### src/rtl/sid_pkg.sv
`default_nettype none
// ============================================================================
//  Module      : sid_pkg
//  Description : Shared register map, FSM state encoding and saturation
//                helper for the SID voice mixing engine.
//  Revision    : 1.0  initial release
// ============================================================================
package sid_pkg;

    // Register map (5-bit address space)
    localparam logic [4:0] c_ADDR_ROUTE_LO = 5'h17;  // bits[2:0]: voices 0-2 to filter
    localparam logic [4:0] c_ADDR_MODE_VOL = 5'h18;  // bits[6:4]: HP/BP/LP, bits[3:0]: volume
    localparam logic [4:0] c_ADDR_ROUTE_HI = 5'h1D;  // bits[4:0]: voices 3-7 to filter

    // Term scaling: mdac-equivalent shift, then the per-voice mix shift
    localparam int c_MDAC_SHIFT = 4;
    localparam int c_MIX_SHIFT  = 3;

    localparam logic [3:0] c_VOL_RESET = 4'hF;

    typedef enum logic [2:0] {
        ST_IDLE  = 3'd0,
        ST_MAC   = 3'd1,
        ST_DRAIN = 3'd2,
        ST_MIX   = 3'd3,
        ST_VOL   = 3'd4
    } sid_state_e;

    // Clamp a signed value to the range of an out_w-bit signed number.
    function automatic logic signed [31:0] saturate(input logic signed [31:0] val,
                                                    input int                 out_w);
        logic signed [31:0] hi;
        logic signed [31:0] lo;
        hi = (32'sd1 <<< (out_w - 1)) - 32'sd1;
        lo = ~hi;
        if (val > hi) begin
            return hi;
        end else if (val < lo) begin
            return lo;
        end
        return val;
    endfunction

endpackage
`default_nettype wire

### src/rtl/sid_mix_engine_if.sv
`default_nettype none
// ============================================================================
//  Module      : sid_mix_engine_if
//  Description : Register write bus of the SID mixing engine (strobe,
//                address, data). The host drives it through the master
//                modport; the engine samples it through the slave modport.
//  Revision    : 1.0  initial release
// ============================================================================
interface sid_mix_engine_if;
    import sid_pkg::*;

    logic       WR;
    logic [4:0] ADDR;
    logic [7:0] DATAW;

    modport master (output WR, ADDR, DATAW);
    modport slave  (input  WR, ADDR, DATAW);

endinterface
`default_nettype wire

### src/rtl/sid_mdac_tm.sv
`default_nettype none
// ============================================================================
//  Module      : sid_mdac_tm
//  Description : Registered signed-by-unsigned multiplier shared by all
//                voices. The voice is offset-binary, so inverting its MSB
//                yields two's complement; the envelope is zero-extended.
//                Maps onto a single DSP multiplier with output register.
//  Revision    : 1.0  initial release
// ============================================================================
module sid_mdac_tm
    import sid_pkg::*;
#(
    parameter int VOICE_W = 12,
    parameter int ENV_W   = 8
) (
    input  logic                            CLK,
    input  logic                            RST_N,
    input  logic                            i_en,
    input  logic [VOICE_W-1:0]              i_voice,
    input  logic [ENV_W-1:0]                i_env,
    output logic signed [VOICE_W+ENV_W:0]   o_prod
);

    localparam int c_PROD_W = VOICE_W + ENV_W + 1;

    logic signed [c_PROD_W-1:0] w_a;
    logic signed [c_PROD_W-1:0] w_b;
    logic signed [c_PROD_W-1:0] w_prod;
    logic signed [c_PROD_W-1:0] r_prod;

    assign w_a    = c_PROD_W'($signed({~i_voice[VOICE_W-1], i_voice[VOICE_W-2:0]}));
    assign w_b    = c_PROD_W'($signed({1'b0, i_env}));
    assign w_prod = w_a * w_b;

    // Product register, loaded only while a voice is being issued
    always_ff @(posedge CLK or negedge RST_N) begin
        if (!RST_N) begin
            r_prod <= '0;
        end else if (i_en) begin
            r_prod <= w_prod;
        end
    end

    assign o_prod = r_prod;

endmodule
`default_nettype wire

### src/rtl/sid_mix_engine.sv
`default_nettype none
// ============================================================================
//  Module      : sid_mix_engine
//  Description : Per-sample voice mixer. On CLKen each voice is scaled by
//                its envelope through one shared multiplier, summed into a
//                filter or bypass accumulator, the filter bus is presented,
//                selected filter outputs are mixed back in and the result is
//                scaled by the master volume.
//  Revision    : 1.0  initial release
// ============================================================================
module sid_mix_engine
    import sid_pkg::*;
#(
    parameter int NUM_VOICES = 3,
    parameter int VOICE_W    = 12,
    parameter int ENV_W      = 8,
    parameter int OUT_W      = 16
) (
    input  logic                            CLK,
    input  logic                            RST_N,
    input  logic                            CLKen,
    sid_mix_engine_if.slave                 bus,
    input  logic [NUM_VOICES*VOICE_W-1:0]   VOICE_IN,
    input  logic [NUM_VOICES*ENV_W-1:0]     ENV_IN,
    input  logic signed [OUT_W-1:0]         FILT_LP,
    input  logic signed [OUT_W-1:0]         FILT_BP,
    input  logic signed [OUT_W-1:0]         FILT_HP,
    output logic signed [OUT_W-1:0]         PRE_FILTER,
    output logic signed [OUT_W-1:0]         OUTPUT,
    output logic                            OUT_VALID,
    output logic                            OVERRUN
);

    localparam int c_ACC_W  = OUT_W + 3;            // headroom for 8 full-scale terms
    localparam int c_SUM_W  = c_ACC_W + 2;          // bypass plus three filter outputs
    localparam int c_PROD_W = VOICE_W + ENV_W + 1;
    localparam int c_VP_W   = OUT_W + 4;            // sample x 4-bit volume
    localparam int c_IDX_W  = 4;                    // counts 0..NUM_VOICES

    logic                           r_rst_sync;
    logic                           w_rst_n;
    sid_state_e                     r_state;
    logic [c_IDX_W-1:0]             r_idx;
    logic [2:0]                     r_term_idx;
    logic                           r_prod_vld;
    logic [NUM_VOICES*VOICE_W-1:0]  r_voice;
    logic [NUM_VOICES*ENV_W-1:0]    r_env;
    logic signed [c_ACC_W-1:0]      r_acc_f;
    logic signed [c_ACC_W-1:0]      r_acc_b;
    logic signed [OUT_W-1:0]        r_post;
    logic signed [OUT_W-1:0]        r_pre_filter;
    logic signed [OUT_W-1:0]        r_output;
    logic                           r_out_valid;
    logic                           r_overrun;
    logic [7:0]                     r_route;
    logic [2:0]                     r_mode;
    logic [3:0]                     r_vol;

    logic [VOICE_W-1:0]             w_voice_sel;
    logic [ENV_W-1:0]               w_env_sel;
    logic signed [c_PROD_W-1:0]     w_prod;
    logic signed [c_ACC_W-1:0]      w_term;
    logic                           w_route_bit;
    logic                           w_mac_en;
    logic signed [c_ACC_W-1:0]      w_acc_f_next;
    logic signed [c_ACC_W-1:0]      w_acc_b_next;
    logic signed [c_SUM_W-1:0]      w_mix_sum;
    logic signed [c_VP_W-1:0]       w_vol_prod;
    logic                           w_unused_bits;

    // Reset asserts immediately; release waits for one CLK edge so the
    // second edge after release is the first that can start a sequence.
    always_ff @(posedge CLK or negedge RST_N) begin
        if (!RST_N) begin
            r_rst_sync <= 1'b0;
        end else begin
            r_rst_sync <= 1'b1;
        end
    end

    assign w_rst_n = r_rst_sync;

    // Pick the snapshot slice for the voice currently being issued
    always_comb begin
        w_voice_sel = '0;
        w_env_sel   = '0;
        for (int k = 0; k < NUM_VOICES; k++) begin
            if (r_idx == c_IDX_W'(k)) begin
                w_voice_sel = r_voice[k*VOICE_W +: VOICE_W];
                w_env_sel   = r_env[k*ENV_W +: ENV_W];
            end
        end
    end

    assign w_mac_en = (r_state == ST_MAC);

    sid_mdac_tm #(
        .VOICE_W (VOICE_W),
        .ENV_W   (ENV_W)
    ) u_mdac (
        .CLK     (CLK),
        .RST_N   (w_rst_n),
        .i_en    (w_mac_en),
        .i_voice (w_voice_sel),
        .i_env   (w_env_sel),
        .o_prod  (w_prod)
    );

    assign w_term      = c_ACC_W'((w_prod >>> c_MDAC_SHIFT) >>> c_MIX_SHIFT);
    // Routing is read live, so a write lands on the next voice accumulated
    assign w_route_bit = r_route[r_term_idx];

    // Steer the pending term into one of the two accumulators
    always_comb begin
        w_acc_f_next = r_acc_f;
        w_acc_b_next = r_acc_b;
        if (r_prod_vld) begin
            if (w_route_bit) begin
                w_acc_f_next = r_acc_f + w_term;
            end else begin
                w_acc_b_next = r_acc_b + w_term;
            end
        end
    end

    // Bypass path plus whichever filter outputs the mode bits select
    always_comb begin
        w_mix_sum = c_SUM_W'(r_acc_b);
        if (r_mode[0]) begin
            w_mix_sum = w_mix_sum + c_SUM_W'(FILT_LP);
        end
        if (r_mode[1]) begin
            w_mix_sum = w_mix_sum + c_SUM_W'(FILT_BP);
        end
        if (r_mode[2]) begin
            w_mix_sum = w_mix_sum + c_SUM_W'(FILT_HP);
        end
    end

    assign w_vol_prod = c_VP_W'(r_post) * c_VP_W'($signed({1'b0, r_vol}));

    // Control registers; a write during a sequence applies from the next cycle
    always_ff @(posedge CLK or negedge w_rst_n) begin
        if (!w_rst_n) begin
            r_route <= '0;
            r_mode  <= '0;
            r_vol   <= c_VOL_RESET;
        end else if (bus.WR) begin
            case (bus.ADDR)
                c_ADDR_ROUTE_LO: r_route[2:0] <= bus.DATAW[2:0];
                c_ADDR_ROUTE_HI: r_route[7:3] <= bus.DATAW[4:0];
                c_ADDR_MODE_VOL: begin
                    r_mode <= bus.DATAW[6:4];
                    r_vol  <= bus.DATAW[3:0];
                end
                default: ;
            endcase
        end
    end

    // Sequencer: snapshot, pipelined multiply-accumulate, drain, mix, volume
    always_ff @(posedge CLK or negedge w_rst_n) begin
        if (!w_rst_n) begin
            r_state      <= ST_IDLE;
            r_idx        <= '0;
            r_term_idx   <= '0;
            r_prod_vld   <= 1'b0;
            r_voice      <= '0;
            r_env        <= '0;
            r_acc_f      <= '0;
            r_acc_b      <= '0;
            r_post       <= '0;
            r_pre_filter <= '0;
            r_output     <= '0;
            r_out_valid  <= 1'b0;
            r_overrun    <= 1'b0;
        end else begin
            r_out_valid <= 1'b0;
            r_prod_vld  <= w_mac_en;
            if (CLKen && (r_state != ST_IDLE)) begin
                r_overrun <= 1'b1;
            end
            case (r_state)
                ST_IDLE: begin
                    if (CLKen) begin
                        r_voice <= VOICE_IN;
                        r_env   <= ENV_IN;
                        r_acc_f <= '0;
                        r_acc_b <= '0;
                        r_idx   <= '0;
                        r_state <= ST_MAC;
                    end
                end
                ST_MAC: begin
                    r_acc_f    <= w_acc_f_next;
                    r_acc_b    <= w_acc_b_next;
                    r_term_idx <= r_idx[2:0];
                    r_idx      <= r_idx + 1'b1;
                    if (r_idx == c_IDX_W'(NUM_VOICES - 1)) begin
                        r_state <= ST_DRAIN;
                    end
                end
                ST_DRAIN: begin
                    r_acc_f      <= w_acc_f_next;
                    r_acc_b      <= w_acc_b_next;
                    r_pre_filter <= OUT_W'(saturate(32'(w_acc_f_next), OUT_W));
                    r_state      <= ST_MIX;
                end
                ST_MIX: begin
                    r_post  <= OUT_W'(saturate(32'(w_mix_sum), OUT_W));
                    r_state <= ST_VOL;
                end
                ST_VOL: begin
                    r_output    <= w_vol_prod[OUT_W+3:4];
                    r_out_valid <= 1'b1;
                    r_state     <= ST_IDLE;
                end
                default: r_state <= ST_IDLE;
            endcase
        end
    end

    assign PRE_FILTER = r_pre_filter;
    assign OUTPUT     = r_output;
    assign OUT_VALID  = r_out_valid;
    assign OVERRUN    = r_overrun;

    // DATAW bit 7 has no register behind it; volume fraction bits drop out
    assign w_unused_bits = &{1'b0, bus.DATAW[7], w_vol_prod[3:0]};

endmodule
`default_nettype wire

### src/flat_wrapper.sv
// flat-port wrapper written by rule: the top's interface ports become plain ports
module sid_mix_engine_flat import sid_pkg::*;
#(
    parameter int NUM_VOICES = 3,
    parameter int VOICE_W    = 12,
    parameter int ENV_W      = 8,
    parameter int OUT_W      = 16
)
  (CLK, RST_N, CLKen, VOICE_IN, ENV_IN, FILT_LP, FILT_BP, FILT_HP, PRE_FILTER, OUTPUT, OUT_VALID, OVERRUN, bus_WR, bus_ADDR, bus_DATAW);
  sid_mix_engine_if bus_i ();
  input  logic CLK;
  input  logic RST_N;
  input  logic CLKen;
  input  logic [NUM_VOICES*VOICE_W-1:0] VOICE_IN;
  input  logic [NUM_VOICES*ENV_W-1:0] ENV_IN;
  input  logic signed [OUT_W-1:0] FILT_LP;
  input  logic signed [OUT_W-1:0] FILT_BP;
  input  logic signed [OUT_W-1:0] FILT_HP;
  output logic signed [OUT_W-1:0] PRE_FILTER;
  output logic signed [OUT_W-1:0] OUTPUT;
  output logic OUT_VALID;
  output logic OVERRUN;
  input wire logic [$bits(bus_i.WR)-1:0] bus_WR;
  input wire logic [$bits(bus_i.ADDR)-1:0] bus_ADDR;
  input wire logic [$bits(bus_i.DATAW)-1:0] bus_DATAW;
  assign bus_i.WR = bus_WR;
  assign bus_i.ADDR = bus_ADDR;
  assign bus_i.DATAW = bus_DATAW;
  sid_mix_engine #(.NUM_VOICES(NUM_VOICES), .VOICE_W(VOICE_W), .ENV_W(ENV_W), .OUT_W(OUT_W)) u_core (.CLK(CLK), .RST_N(RST_N), .CLKen(CLKen), .bus(bus_i), .VOICE_IN(VOICE_IN), .ENV_IN(ENV_IN), .FILT_LP(FILT_LP), .FILT_BP(FILT_BP), .FILT_HP(FILT_HP), .PRE_FILTER(PRE_FILTER), .OUTPUT(OUTPUT), .OUT_VALID(OUT_VALID), .OVERRUN(OVERRUN));
endmodule
### config.mk
export PLATFORM = ihp-sg13g2
export DESIGN_NAME = sid_mix_engine_flat
export DESIGN_NICKNAME = d
export VERILOG_FILES = /design/src/rtl/sid_pkg.sv /design/src/rtl/sid_mix_engine_if.sv /design/src/rtl/sid_mdac_tm.sv /design/src/rtl/sid_mix_engine.sv /design/src/flat_wrapper.sv
export SDC_FILE = /design/constraint.sdc
export NUM_CORES = 1
export LEC_CHECK = 0
export ABC_CLOCK_PERIOD_IN_PS = 8600
export BUFFER_PORTS_ARGS = -buffer_cell sg13g2_buf_2
export CORE_MARGIN = 20
export CORE_UTILIZATION = 55
export DETAILED_ROUTE_END_ITERATION = 10
export PLACE_DENSITY = 0.8
export SYNTH_ARGS = -nofsm -noshare
export SYNTH_HDL_FRONTEND = slang
export SYNTH_SLANG_ARGS = --single-unit
### constraint.sdc
create_clock -name CLK -period 8.6 [get_ports CLK]
set_input_delay 0.86 -clock CLK [delete_from_list [all_inputs] [get_ports CLK]]
set_output_delay 0.86 -clock CLK [all_outputs]
set_load 0.01 [all_outputs]
# Yosys cells after proc, flatten, opt, wreduce, memory -nomap -nowiden
# Index checks and enable logic that the tools add are counted.
[word_totals] latch_bits=0 reg_bits=196 mem_count=0 mem_bits_ro=0 ram_bits=0 out_inout_bits=34
[op_classes] magnitude_cmp=5 n_reduce_logical=15 n_mul=2 n_eq_ne=13 muxes=36 shift=0 div=0 bitwise_logic=1 add_sub_neg=6
[ops] op="$mux 16" n=6
[ops] op="$mux 19" n=5
[ops] op="$pmux 19 s2" n=2
[ops] op="$mux 21" n=3
[ops] op="$add 21x16->21" n=2
[ops] op="$add 19x14->19" n=2
[ops] op="$mux 12" n=3
[ops] op="$mux 8" n=3
[ops] op="$gt 21x16->1 const B" n=1
[ops] op="$lt 21x16->1 const B" n=1
[ops] op="$mul 12x9->21" n=1
[ops] op="$add 19x16->20" n=1
[ops] op="$mul 16x5->20" n=1
[ops] op="$gt 19x16->1 const B" n=1
[ops] op="$lt 19x16->1 const B" n=1
[ops] op="$eq 5x5->1 const B" n=3
[ops] op="$reduce_and 2->1" n=7
[ops] op="$pmux 3 s4" n=1
[ops] op="$mux 1" n=8
[ops] op="$pmux 4 s2" n=1
[ops] op="$eq 3x2->1 const B" n=2
[ops] op="$mux 3" n=2
[ops] op="$ne 2x2->1 const B" n=3
[ops] op="$add 4x1->4 const B" n=1
[ops] op="other kinds (16)" n=17

# Logic depth before layout (Yosys ltp)
# Gate-level depths: netlist of run 1.
[depth] ltp_word=11 ltp_mapped=33 ltp_nobuf=21

# Hierarchy
# From an unflattened synthesis of run 1, not the netlist that was laid out.
[unflattened] cells_unflattened=3336 hier_area_um2=41275.0
[modules_own_cells] module="sid_mix_engine" area_per_inst_um2=31239.1 n_inst=1 seq_area_each_um2=8573.0 cells_per_inst=2443
[modules_own_cells] module="sid_mdac_tm" area_per_inst_um2=10035.9 n_inst=1 seq_area_each_um2=979.8 cells_per_inst=893

# Least setup slack after synthesis of run 1
# OpenSTA, ideal clock, no wires.
[synth_timing] path_kind="in2reg" start="in FILT_LP[0]" end="reg u_core.r_post[11]" path_stages=31 setup_ns=0.136 arrival_time_ns=4.222 setup_slack_ns=4.243 path_buffers=10 t_required_ns=8.464 cell_sequence="buf_8 a21o_1 buf_4 a221oi_1 buf_4 nor3_1 or2_1 a221oi_1 buf_4 and2_2 or2_1 buf_4 nand3_1 a21oi_2 buf_8 o21ai_1 a21o_1 buf_2 nor4_1 or3_1 buf_2 mux2_1 nor3_1 buf_4 nor2_1 a221oi_1 and4_1 nand4_1 nand2_2 buf_4 a221oi_1"
[synth_via] elab_chain_len=11
[synth_lines] item="start, declared" line="flat_wrapper.sv:16" source="input logic signed [OUT_W-1:0] FILT_LP;"
[synth_lines] item="$add 19x16->20 (*)" line="sid_mix_engine.sv:130" source="w_mix_sum = w_mix_sum + c_SUM_W'(FILT_LP);"
[synth_lines] item="$mux 21 (*)" line="sid_mix_engine.sv:129" source="if (r_mode[0]) begin"
[synth_lines] item="$add 21x16->21" line="sid_mix_engine.sv:133" source="w_mix_sum = w_mix_sum + c_SUM_W'(FILT_BP);"
[synth_lines] item="$mux 21 (*)" line="sid_mix_engine.sv:132" source="if (r_mode[1]) begin"
[synth_lines] item="$add 21x16->21" line="sid_mix_engine.sv:136" source="w_mix_sum = w_mix_sum + c_SUM_W'(FILT_HP);"
[synth_lines] item="$mux 21 (*)" line="sid_mix_engine.sv:135" source="if (r_mode[2]) begin"
[synth_lines] item="$lt 21x16->1" line="sid_pkg.sv:38" source="end else if (val < lo) begin"
[synth_lines] item="$mux 1" line="sid_pkg.sv:38"
[synth_lines] item="$mux 1" line="sid_pkg.sv:36" source="if (val > hi) begin"
[synth_lines] item="$mux 1" line="sid_mix_engine.sv:183" source="case (r_state)"
[synth_lines] item="$mux 16 (*)" line="sid_pkg.sv:41" source="return val;"
[synth_lines] item="end signal, assigned" line="sid_mix_engine.sv:210" source="r_post <= OUT_W'(saturate(32'(w_mix_sum), OUT_W));"
[synth_lines] item="end, declared" line="sid_mix_engine.sv:50" source="logic signed [OUT_W-1:0] r_post;"
# Every way passes the cells marked *; elsewhere a longest branch is shown, timed or not. The select of a mux whose other input is x is not followed.
# A chain may end at the register's enable or synchronous reset.

# Worst setup path in the final report of run 1
[layout_timing] start="in FILT_LP[0]" end="reg u_core.r_post[7]"
# Same word-level chain as after synthesis.

==> results.txt, run 1 <==
DRT Pass-1 Iters -> 5
Worst slew margin -> 72.8%
Clock Path Buffers -> 3
outcome -> finished, violations left
final net count -> 3,286
Antenna Nets Post-Route -> 0
failing checks -> fanout limit
main area contributors after synthesis -> dfrbpq_1 (24%), xnor2_1 (9.2%), nand2_1 (6.8%), mux2_1 (5.9%), o21ai_1 (5.8%)
initial antenna violation count -> 0
Tap Cells -> 0
cts hold-fix bufs -> 0
Layout Skew -> 16.5 ps
FF-to-FF setup slack -> 3690 ps
wire length on Metal2 -> 43.4 mm
Final WS setup -> 3390 ps
width of the die -> 305 microns
CTS sink count -> 188
Vias/cell -> 6.99
Final TNS setup -> 0 ps
Detailed Route Iter0 Violations -> 1,766
Mapped Avg Cell Area -> 12.4 sq um
P&R area growth vs syn -> 3.17%
WS Path Type -> in -> reg
Clock Latency Late Sink -> 390 ps
core area -> 69,000 sq um
fmax -> 192 MHz
GRT overflow -> 0
number of max-cap violations -> 0
Worst-path clk slew -> 40 ps
clk root buf -> buf_8
multi-input logic area -> 25,600 sq um
WL final -> 82.4 mm
Worst Hold Class -> reg -> reg
Final Setup Violations -> 0
clock period minus worst slack -> 5210 ps
share of layout cells above drive strength 1 -> 7.68%
Req. time, crit path -> 8830 ps
die area -> 92,900 sq um
Critical Path Fanout Max -> 8
antenna cells -> 0
CTS tree -> built
Worst Setup End Kind -> flip-flop
main flop type after synthesis -> dfrbpq_1
RSZ-0062 raised after global routing -> false
area leader, netlist -> dfrbpq_1
register area -> 9210 sq um
slew of the pin with the lowest slew margin -> 682 ps
Port Buffer Count -> 157
WP data arrival -> 5440 ps
Hold Fails Final Rpt -> 0
io pins -> 159
RD Place Congestion -> 0.564
first-pass GRT wire length -> 130 mm
share of the synthesized area in the top cell type -> 23.9%
Ys Warns -> 1
initial core utilization -> 55.9%
Fill cells -> 3,838
fin crit share -> 60.6%
Metal3 wire len -> 31.3 mm
CTS buffer count -> 49
H-tree depth -> 5
Place WS -> 3170 ps
vias in the first global route -> 20.2k
wire length on Metal4 -> 7.65 mm
cell row count -> 69
synthesis-stage register bit count -> 188
max-fanout violation count -> 1
sequential fraction of the synthesis area -> 23.9%
DRC -> 0
Synth cell types -> 41
DR vias -> 22.1k
largest net degree at the start of global routing -> 17
Slew Limit Fails -> 0
critical path launch point type -> input pin
Synthesized Nets -> 3,244
Tot GR Track Use -> 11.3%
die height -> 305 microns
Wirelength per Cell -> 26.1 microns
detailed placement HPWL -> 67.0 mm
Syn Inst Count -> 3,119
post-CTS setup buffers -> 0
Mapped Area -> 38,600 sq um
PostCTS Resize Cnt -> 0
[per-layer routing]
metal	up-vias	global-route usage [%]	part of all wire (%)
Metal1	10800	-	-
Metal2	10000	30.7	53
Metal3	1286	15.1	38
Metal4	17	1.00	9.3
Metal5	-	0	0.11
[state kept, by name, summed over array words and instances, names as in the netlist, 3 cells and up]
register	count
u_core.r_post	16
u_core.r_env	24
u_core.r_acc_b	19
u_core.r_mode	3
u_core.r_acc_f	19
u_core.r_route	8
u_core.r_voice	36
u_core.u_mdac.o_prod	13
u_core.PRE_FILTER	16
u_core.r_state	3
u_core.OUTPUT	16
u_core.r_vol	4
u_core.r_term_idx	3
u_core.r_idx	4
[metrics by stage]
| stage | hold WS (ps) | util, % | cells | instance area, sq um |
|---|---|---|---|---|
| after CTS | 289 | 57.7 | 3163 | 39800 |
| after detailed placement | 279 | 55.5 | 3110 | 38300 |
| after global placement | 272 | 55.5 | 3110 | 38300 |
| after floorplan | 272 | - | 3119 | 38600 |
| final | 287 | 57.7 | 3163 | 39800 |
| after global routing | 299 | 57.7 | 3163 | 39800 |
[cells in the final DEF, fill, tap and decap left out, drive strengths merged, types with 40 or more instances in the layout]
cell type / n
buf: 393
nand2: 369
nor2: 313
o21ai: 248
xnor2: 244
a21oi: 215
dfrbpq: 188
mux2: 126
inv: 123
nand3: 114
a21o: 97
a22oi: 94
nor3: 90
and2: 86
nand2b: 72
a221oi: 64
xor2: 59
or2: 51
nand4: 41
nor2b: 40
[cells in the mapped netlist (84+ instances only)]
cell type    n
inv_1      119
nand2_1    362
a21o_1      97
o21ai_1    248
a22oi_1     94
a21oi_1    210
and2_1      85
nor2_1     309
nor3_1      84
mux2_1     126
xnor2_1    244
dfrbpq_1   188
nand3_1    114
buf_1      248
[worst max-delay path, cell delays in order]
cell and delay [ps]:
buf_2 100, a21o_1 180, a221oi_1 270, buf_1 230
nor3_1 100, or2_1 110, a221oi_1 270, buf_1 190
and2_2 140, or2_1 120, nand3_1 140, a21oi_2 120
buf_1 170, o21ai_1 120, a21o_1 200, o21ai_1 230
and3_1 180, or2_1 130, o21ai_1 140, nor3_1 400
or4_1 210, and4_1 130, nand4_1 180, nand2_2 160
buf_1 200, a221oi_1 120
[cell type report]
class | count | share of cell area [%]
clock buffers | 49 | 3.78
flip-flops and latches | 188 | 23.1
clock inverters | 4 | 0.0547
inverters | 119 | 1.63
multi-input cells | 2458 | 64.4
repair buffers | 344 | 6.99
tie cells | 1 | 0.0182
[path summary, 6_finish.rpt]
path | from | endpoint | cells after the start
worst max-delay path | FILT_LP[0] | u_core.r_post[7] | 26
worst min-delay path | u_core.OVERRUN | u_core.OVERRUN | 1
worst max register to register | u_core.r_acc_b[0] | u_core.r_post[7] | 25
worst min register to register | u_core.OVERRUN | u_core.OVERRUN | 1
max in group asynchronous | u_core.r_rst_sync | u_core.r_acc_f[16] | 5
min in group asynchronous | u_core.r_rst_sync | u_core.r_vol[3] | 0
[cell families after synthesis]
logic type / count (synthesis) / share of synthesized area [%]
AOI/OAI and AO/OA: 718 / 19.2
xor gates and xnor gates: 303 / 11.4
buffers and inverters: 472 / 9.67
DFF: 188 / 23.9
muxes: 131 / 6.42
other: 1 / 0.0188
and+or+nand+nor: 1306 / 29.4
Power of run 1 is left out: the tool's default activity adds up to more than one toggle a clock period on the data nets, which glitch-free logic cannot reach.
==> run 2, diff against run 1 <==
- ABC_CLOCK_PERIOD_IN_PS: 8600 -> 4300
- PLACE_DENSITY: 0.8 -> 0.83
- clock period: 8.6 -> 4.3 ns (I/O delays scaled with it)
==> run 2 against run 1 <==
- the run still ends with fanout limit unresolved
- hold slack got worse by 82 ps
- count of clock-buffer cells in the layout did not move
- clock skew down 4.7 ps
- worst setup slack worse by 3200 ps
- critical path depth increased by 1
- global-route usage up 0.17 points
- first-iteration DRC count is 1.5% higher
- via count increased by 1.6%
- wire length rose by 2.3%
- non-clock buffer count up 110
- sequential cell count unchanged
- largest cell class unchanged
==> results.txt, run 2 (synthesis results as in run 1) <==
die area -> 92,900 sq um
Worst-path clk slew -> 30 ps
Worst Path Buf+Inv -> 6
critical path launch point type -> flip-flop
Vias/cell -> 6.86
failing checks -> fanout limit
Slew Limit Fails -> 0
DRC -> 0
initial core utilization -> 55.9%
Req. time, crit path -> 4540 ps
number of flip-flops in the largest register -> 36
cell row count -> 69
Wirelength per Cell -> 25.8 microns
fmax -> 244 MHz
P&R area growth vs syn -> 5.79%
RD Place Congestion -> 0.543
clk root buf -> buf_8
Most flops, register -> u_core.r_voice
WS Path Type -> reg -> reg
fin crit share -> 95.4%
Layout Skew -> 11.8 ps
most frequent cells in the layout -> nand2_1 (354), nor2_1 (309), buf_1 (270), o21ai_1 (248), xnor2_1 (244)
CTS sink count -> 188
outcome -> finished, violations left
final net count -> 3,396
Worst slew margin -> 73.7%
biggest regs -> u_core.r_voice (36), u_core.r_env (24)
Worst Hold Class -> in -> async
slew of the pin with the lowest slew margin -> 659 ps
Tot GR Track Use -> 11.4%
Worst Setup End Kind -> flip-flop
Clock Latency Late Sink -> 390 ps
antenna cells -> 0
clock period minus worst slack -> 4100 ps
initial antenna violation count -> 0
width of the die -> 305 microns
share of layout cells above drive strength 1 -> 8.83%
max-fanout violation count -> 1
Tap Cells -> 0
Detailed Route Iter0 Violations -> 1,792
CP max stage cell -> a221oi_1
Max stage delay on crit path -> 270 ps
fin util -> 59.2%
io pins -> 159
Port Buffer Count -> 157
H-tree depth -> 5
Hold Fails Final Rpt -> 0
DRT Pass-1 Iters -> 5
delay-heaviest family, CP -> compound AO/OA/AOI/OAI gates
GRT overflow -> 0
detailed placement HPWL -> 67.6 mm
largest net degree at the start of global routing -> 17
CTS buffer count -> 49
WL final -> 84.3 mm
CTS tree -> built
R2R cell count -> 27
core area -> 69,000 sq um
Final Setup Violations -> 0
vias in the first global route -> 20.5k
cts hold-fix bufs -> 0
Crit path depth -> 27
first-pass GRT wire length -> 132 mm
Antenna Nets Post-Route -> 0
die height -> 305 microns
DR vias -> 22.5k
number of max-cap violations -> 0
Final TNS setup -> 0 ps
Critical Path Fanout Max -> 7
WP data arrival -> 4350 ps
most common cell after layout, fill and taps aside -> nand2_1
Clock Path Buffers -> 3
[run 2: cell count changes in the layout (fill, tap and decap cells not counted), sizes merged]
| cell | before | now |
|---|---|---|
| buf | 393 | 503 |
[run 2: path summary, 6_finish.rpt]
path / to / slack, ps / from
min: u_core.r_rst_sync / 210 / RST_N
min reg2reg: u_core.OVERRUN / 280 / u_core.OVERRUN
max reg2reg: u_core.r_post[4] / 200 / u_core.r_mode[0]
min in group CLK: u_core.r_vol[3] / 210 / bus_DATAW[3]
max in group asynchronous: u_core.r_voice[11] / 2740 / u_core.r_rst_sync
max: u_core.r_post[4] / 200 / u_core.r_mode[0]
[run 2: cell type report]
type	count	area, sq um
Inverter	119	648
Tie cell	1	7.26
Multi-Input combinational cell	2458	25700
Sequential cell	188	9210
Clock buffer	49	1500
Fill cell	3716	28200
Clock inverter	4	21.8
Timing Repair Buffer	454	3710
[run 2: through the flow]
stage	cells	hold slack, ps	instance area [sq um]	worst slack [ps]
6_report	3273	206	40800	197
5_1_grt	3273	155	40800	-102
4_1_cts	3220	174	40200	82.5
3_5_place_dp	3167	278	38700	-154
3_3_place_gp	3167	273	38700	63.9
2_1_floorplan	3119	272	38600	373
[run 2: timing repair]
item                       CTS  global route
setup buffers                0            53
setup endpoints to repair    0            21
gates resized for setup      0            27
[run 2: routing by layer]
metal / wire [microns] / GRT usage (%)
Metal5: 111 / 0
Metal3: 32000 / 15.4
Metal4: 8120 / 1.13
Metal2: 44100 / 30.9
Power of run 2 is left out for the same reason.
==> run 3, diff against run 2 <==
- PLACE_DENSITY: 0.83 -> 0.77
==> run 3 against run 2 <==
- the run still ends with fanout limit unresolved
- first-iteration DRC count rose by 11%
- count of clock-buffer cells in the layout unchanged
- maximum frequency up 1.2%
- design area grew 0.59%
- critical path type unchanged
- critical endpoint is now u_core.u_mdac.o_prod[18]
- largest cell class unchanged
==> results.txt, run 3 (synthesis results as in run 1) <==
outcome -> finished, violations left
failing checks -> fanout limit
GRT overflow -> 0
largest net degree at the start of global routing -> 17
width of the die -> 305 microns
Worst Hold Class -> in -> async
Tap Cells -> 0
P&R area growth vs syn -> 6.41%
WL final -> 84.2 mm
Critical Path Fanout Max -> 7
die area -> 92,900 sq um
Worst slew margin -> 72.6%
detailed placement HPWL -> 67.9 mm
initial core utilization -> 55.9%
wire length on Metal4 -> 7.25 mm
clk root buf -> buf_8
final net count -> 3,417
fin cells -> 3,294
fmax -> 247 MHz
CTS tree -> built
Worst Setup End Kind -> flip-flop
clock period minus worst slack -> 4060 ps
DRT Pass-1 Iters -> 5
H-tree depth -> 5
Clock Latency Late Sink -> 390 ps
antenna cells -> 0
Final Setup Violations -> 0
wire length on Metal2 -> 44.9 mm
vias in the first global route -> 20.6k
R2R cell count -> 28
initial antenna violation count -> 0
Fill cells -> 3,735
WP data arrival -> 4300 ps
Req. time, crit path -> 4540 ps
Worst-path clk slew -> 30 ps
share of layout cells above drive strength 1 -> 8.99%
WS Path Type -> reg -> reg
placed cells -> 3,167
max-fanout violation count -> 1
Hold Fails Final Rpt -> 0
Detailed Route Iter0 Violations -> 1,990
die height -> 305 microns
fin crit share -> 94.3%
DRC -> 0
DR vias -> 22.2k
Antenna Nets Post-Route -> 0
crit-path most repeated cell -> o21ai_1
number of max-cap violations -> 0
io pins -> 159
slew of the pin with the lowest slew margin -> 688 ps
first-pass GRT wire length -> 132 mm
core area -> 69,000 sq um
Layout Skew -> 14.0 ps
number of flip-flops in the largest register -> 36
critical path launch point type -> flip-flop
Metal3 wire len -> 32.1 mm
Max stage delay on crit path -> 230 ps
RD Place Congestion -> 0.525
cts hold-fix bufs -> 0
Port Buffer Count -> 157
most frequent cells in the layout -> nand2_1 (357), nor2_1 (308), buf_1 (284), o21ai_1 (248), xnor2_1 (244)
CP max stage cell -> dfrbpq_2
Vias/cell -> 6.75
Wirelength per Cell -> 25.6 microns
register area -> 9210 sq um
Tot GR Track Use -> 11.4%
Slew Limit Fails -> 0
Most flops, register -> u_core.r_voice
multi-input logic area -> 25,700 sq um
CTS sink count -> 188
most common cell after layout, fill and taps aside -> nand2_1
Clock Path Buffers -> 3
biggest regs -> u_core.r_voice (36), u_core.r_env (24)
CTS buffer count -> 49
cell row count -> 69
[run 3: worst paths after layout]
| path | slack (ps) | startpoint | endpoint |
|---|---|---|---|
| setup / recovery | 240 | u_core.r_idx[1] | u_core.u_mdac.o_prod[18] |
| hold / removal | 210 | RST_N | u_core.r_rst_sync |
| setup reg to reg | 240 | u_core.r_idx[1] | u_core.u_mdac.o_prod[18] |
| hold reg to reg | 290 | u_core.OVERRUN | u_core.OVERRUN |
| max in group asynchronous | 2790 | u_core.r_rst_sync | u_core.r_voice[17] |
| min in group CLK | 220 | bus_DATAW[3] | u_core.r_vol[3] |
[run 3: repair_timing]
action | in CTS | in global routing
setup buffers | 0 | 74
gates resized for setup | 0 | 26
setup endpoints to repair | 0 | 19
hold endpoints to repair | 0 | 0
[run 3: metal layers]
layer / share of wire [%] / vias up / global-route usage, %
Metal5: 0.018 / - / 0
Metal4: 8.6 / 6 / 0.999
Metal3: 38 / 1156 / 15.6
Metal2: 53 / 10000 / 30.9
Metal1: - / 11100 / -
[run 3: stage by stage]
step / area, sq um / utilization [%] / setup TNS (ps) / hold slack, ps / setup slack, ps
floorplan: 38600 / - / 0 / 272 / 373
global placement: 38700 / 56.2 / 0 / 273 / 85.9
detailed placement: 38700 / 56.2 / -1760 / 275 / -166
CTS: 40300 / 58.4 / 0 / 165 / 25.9
global route: 41100 / 59.5 / -9.59 / 147 / -3.83
finish: 41100 / 59.5 / 0 / 209 / 243
[run 3: layout make-up]
class,instances,share of cell area [%]
clock buffers,49,3.66
tie cells,1,0.0177
clock inverters,4,0.0530
flip-flops and latches,188,22.4
multi-input cells,2458,62.7
repair buffers,475,9.55
inverters,119,1.58
[run 3: worst max-delay path: cells and delay by family, from the launching register on]
| family | cells | cell delay (ps) |
|---|---|---|
| compound gates | 10 | 1300 |
| xor+xnor | 1 | 100 |
| buf+inv | 7 | 800 |
| flops | 1 | 230 |
| simple gates | 10 | 1450 |
Power of run 3 is left out for the same reason.
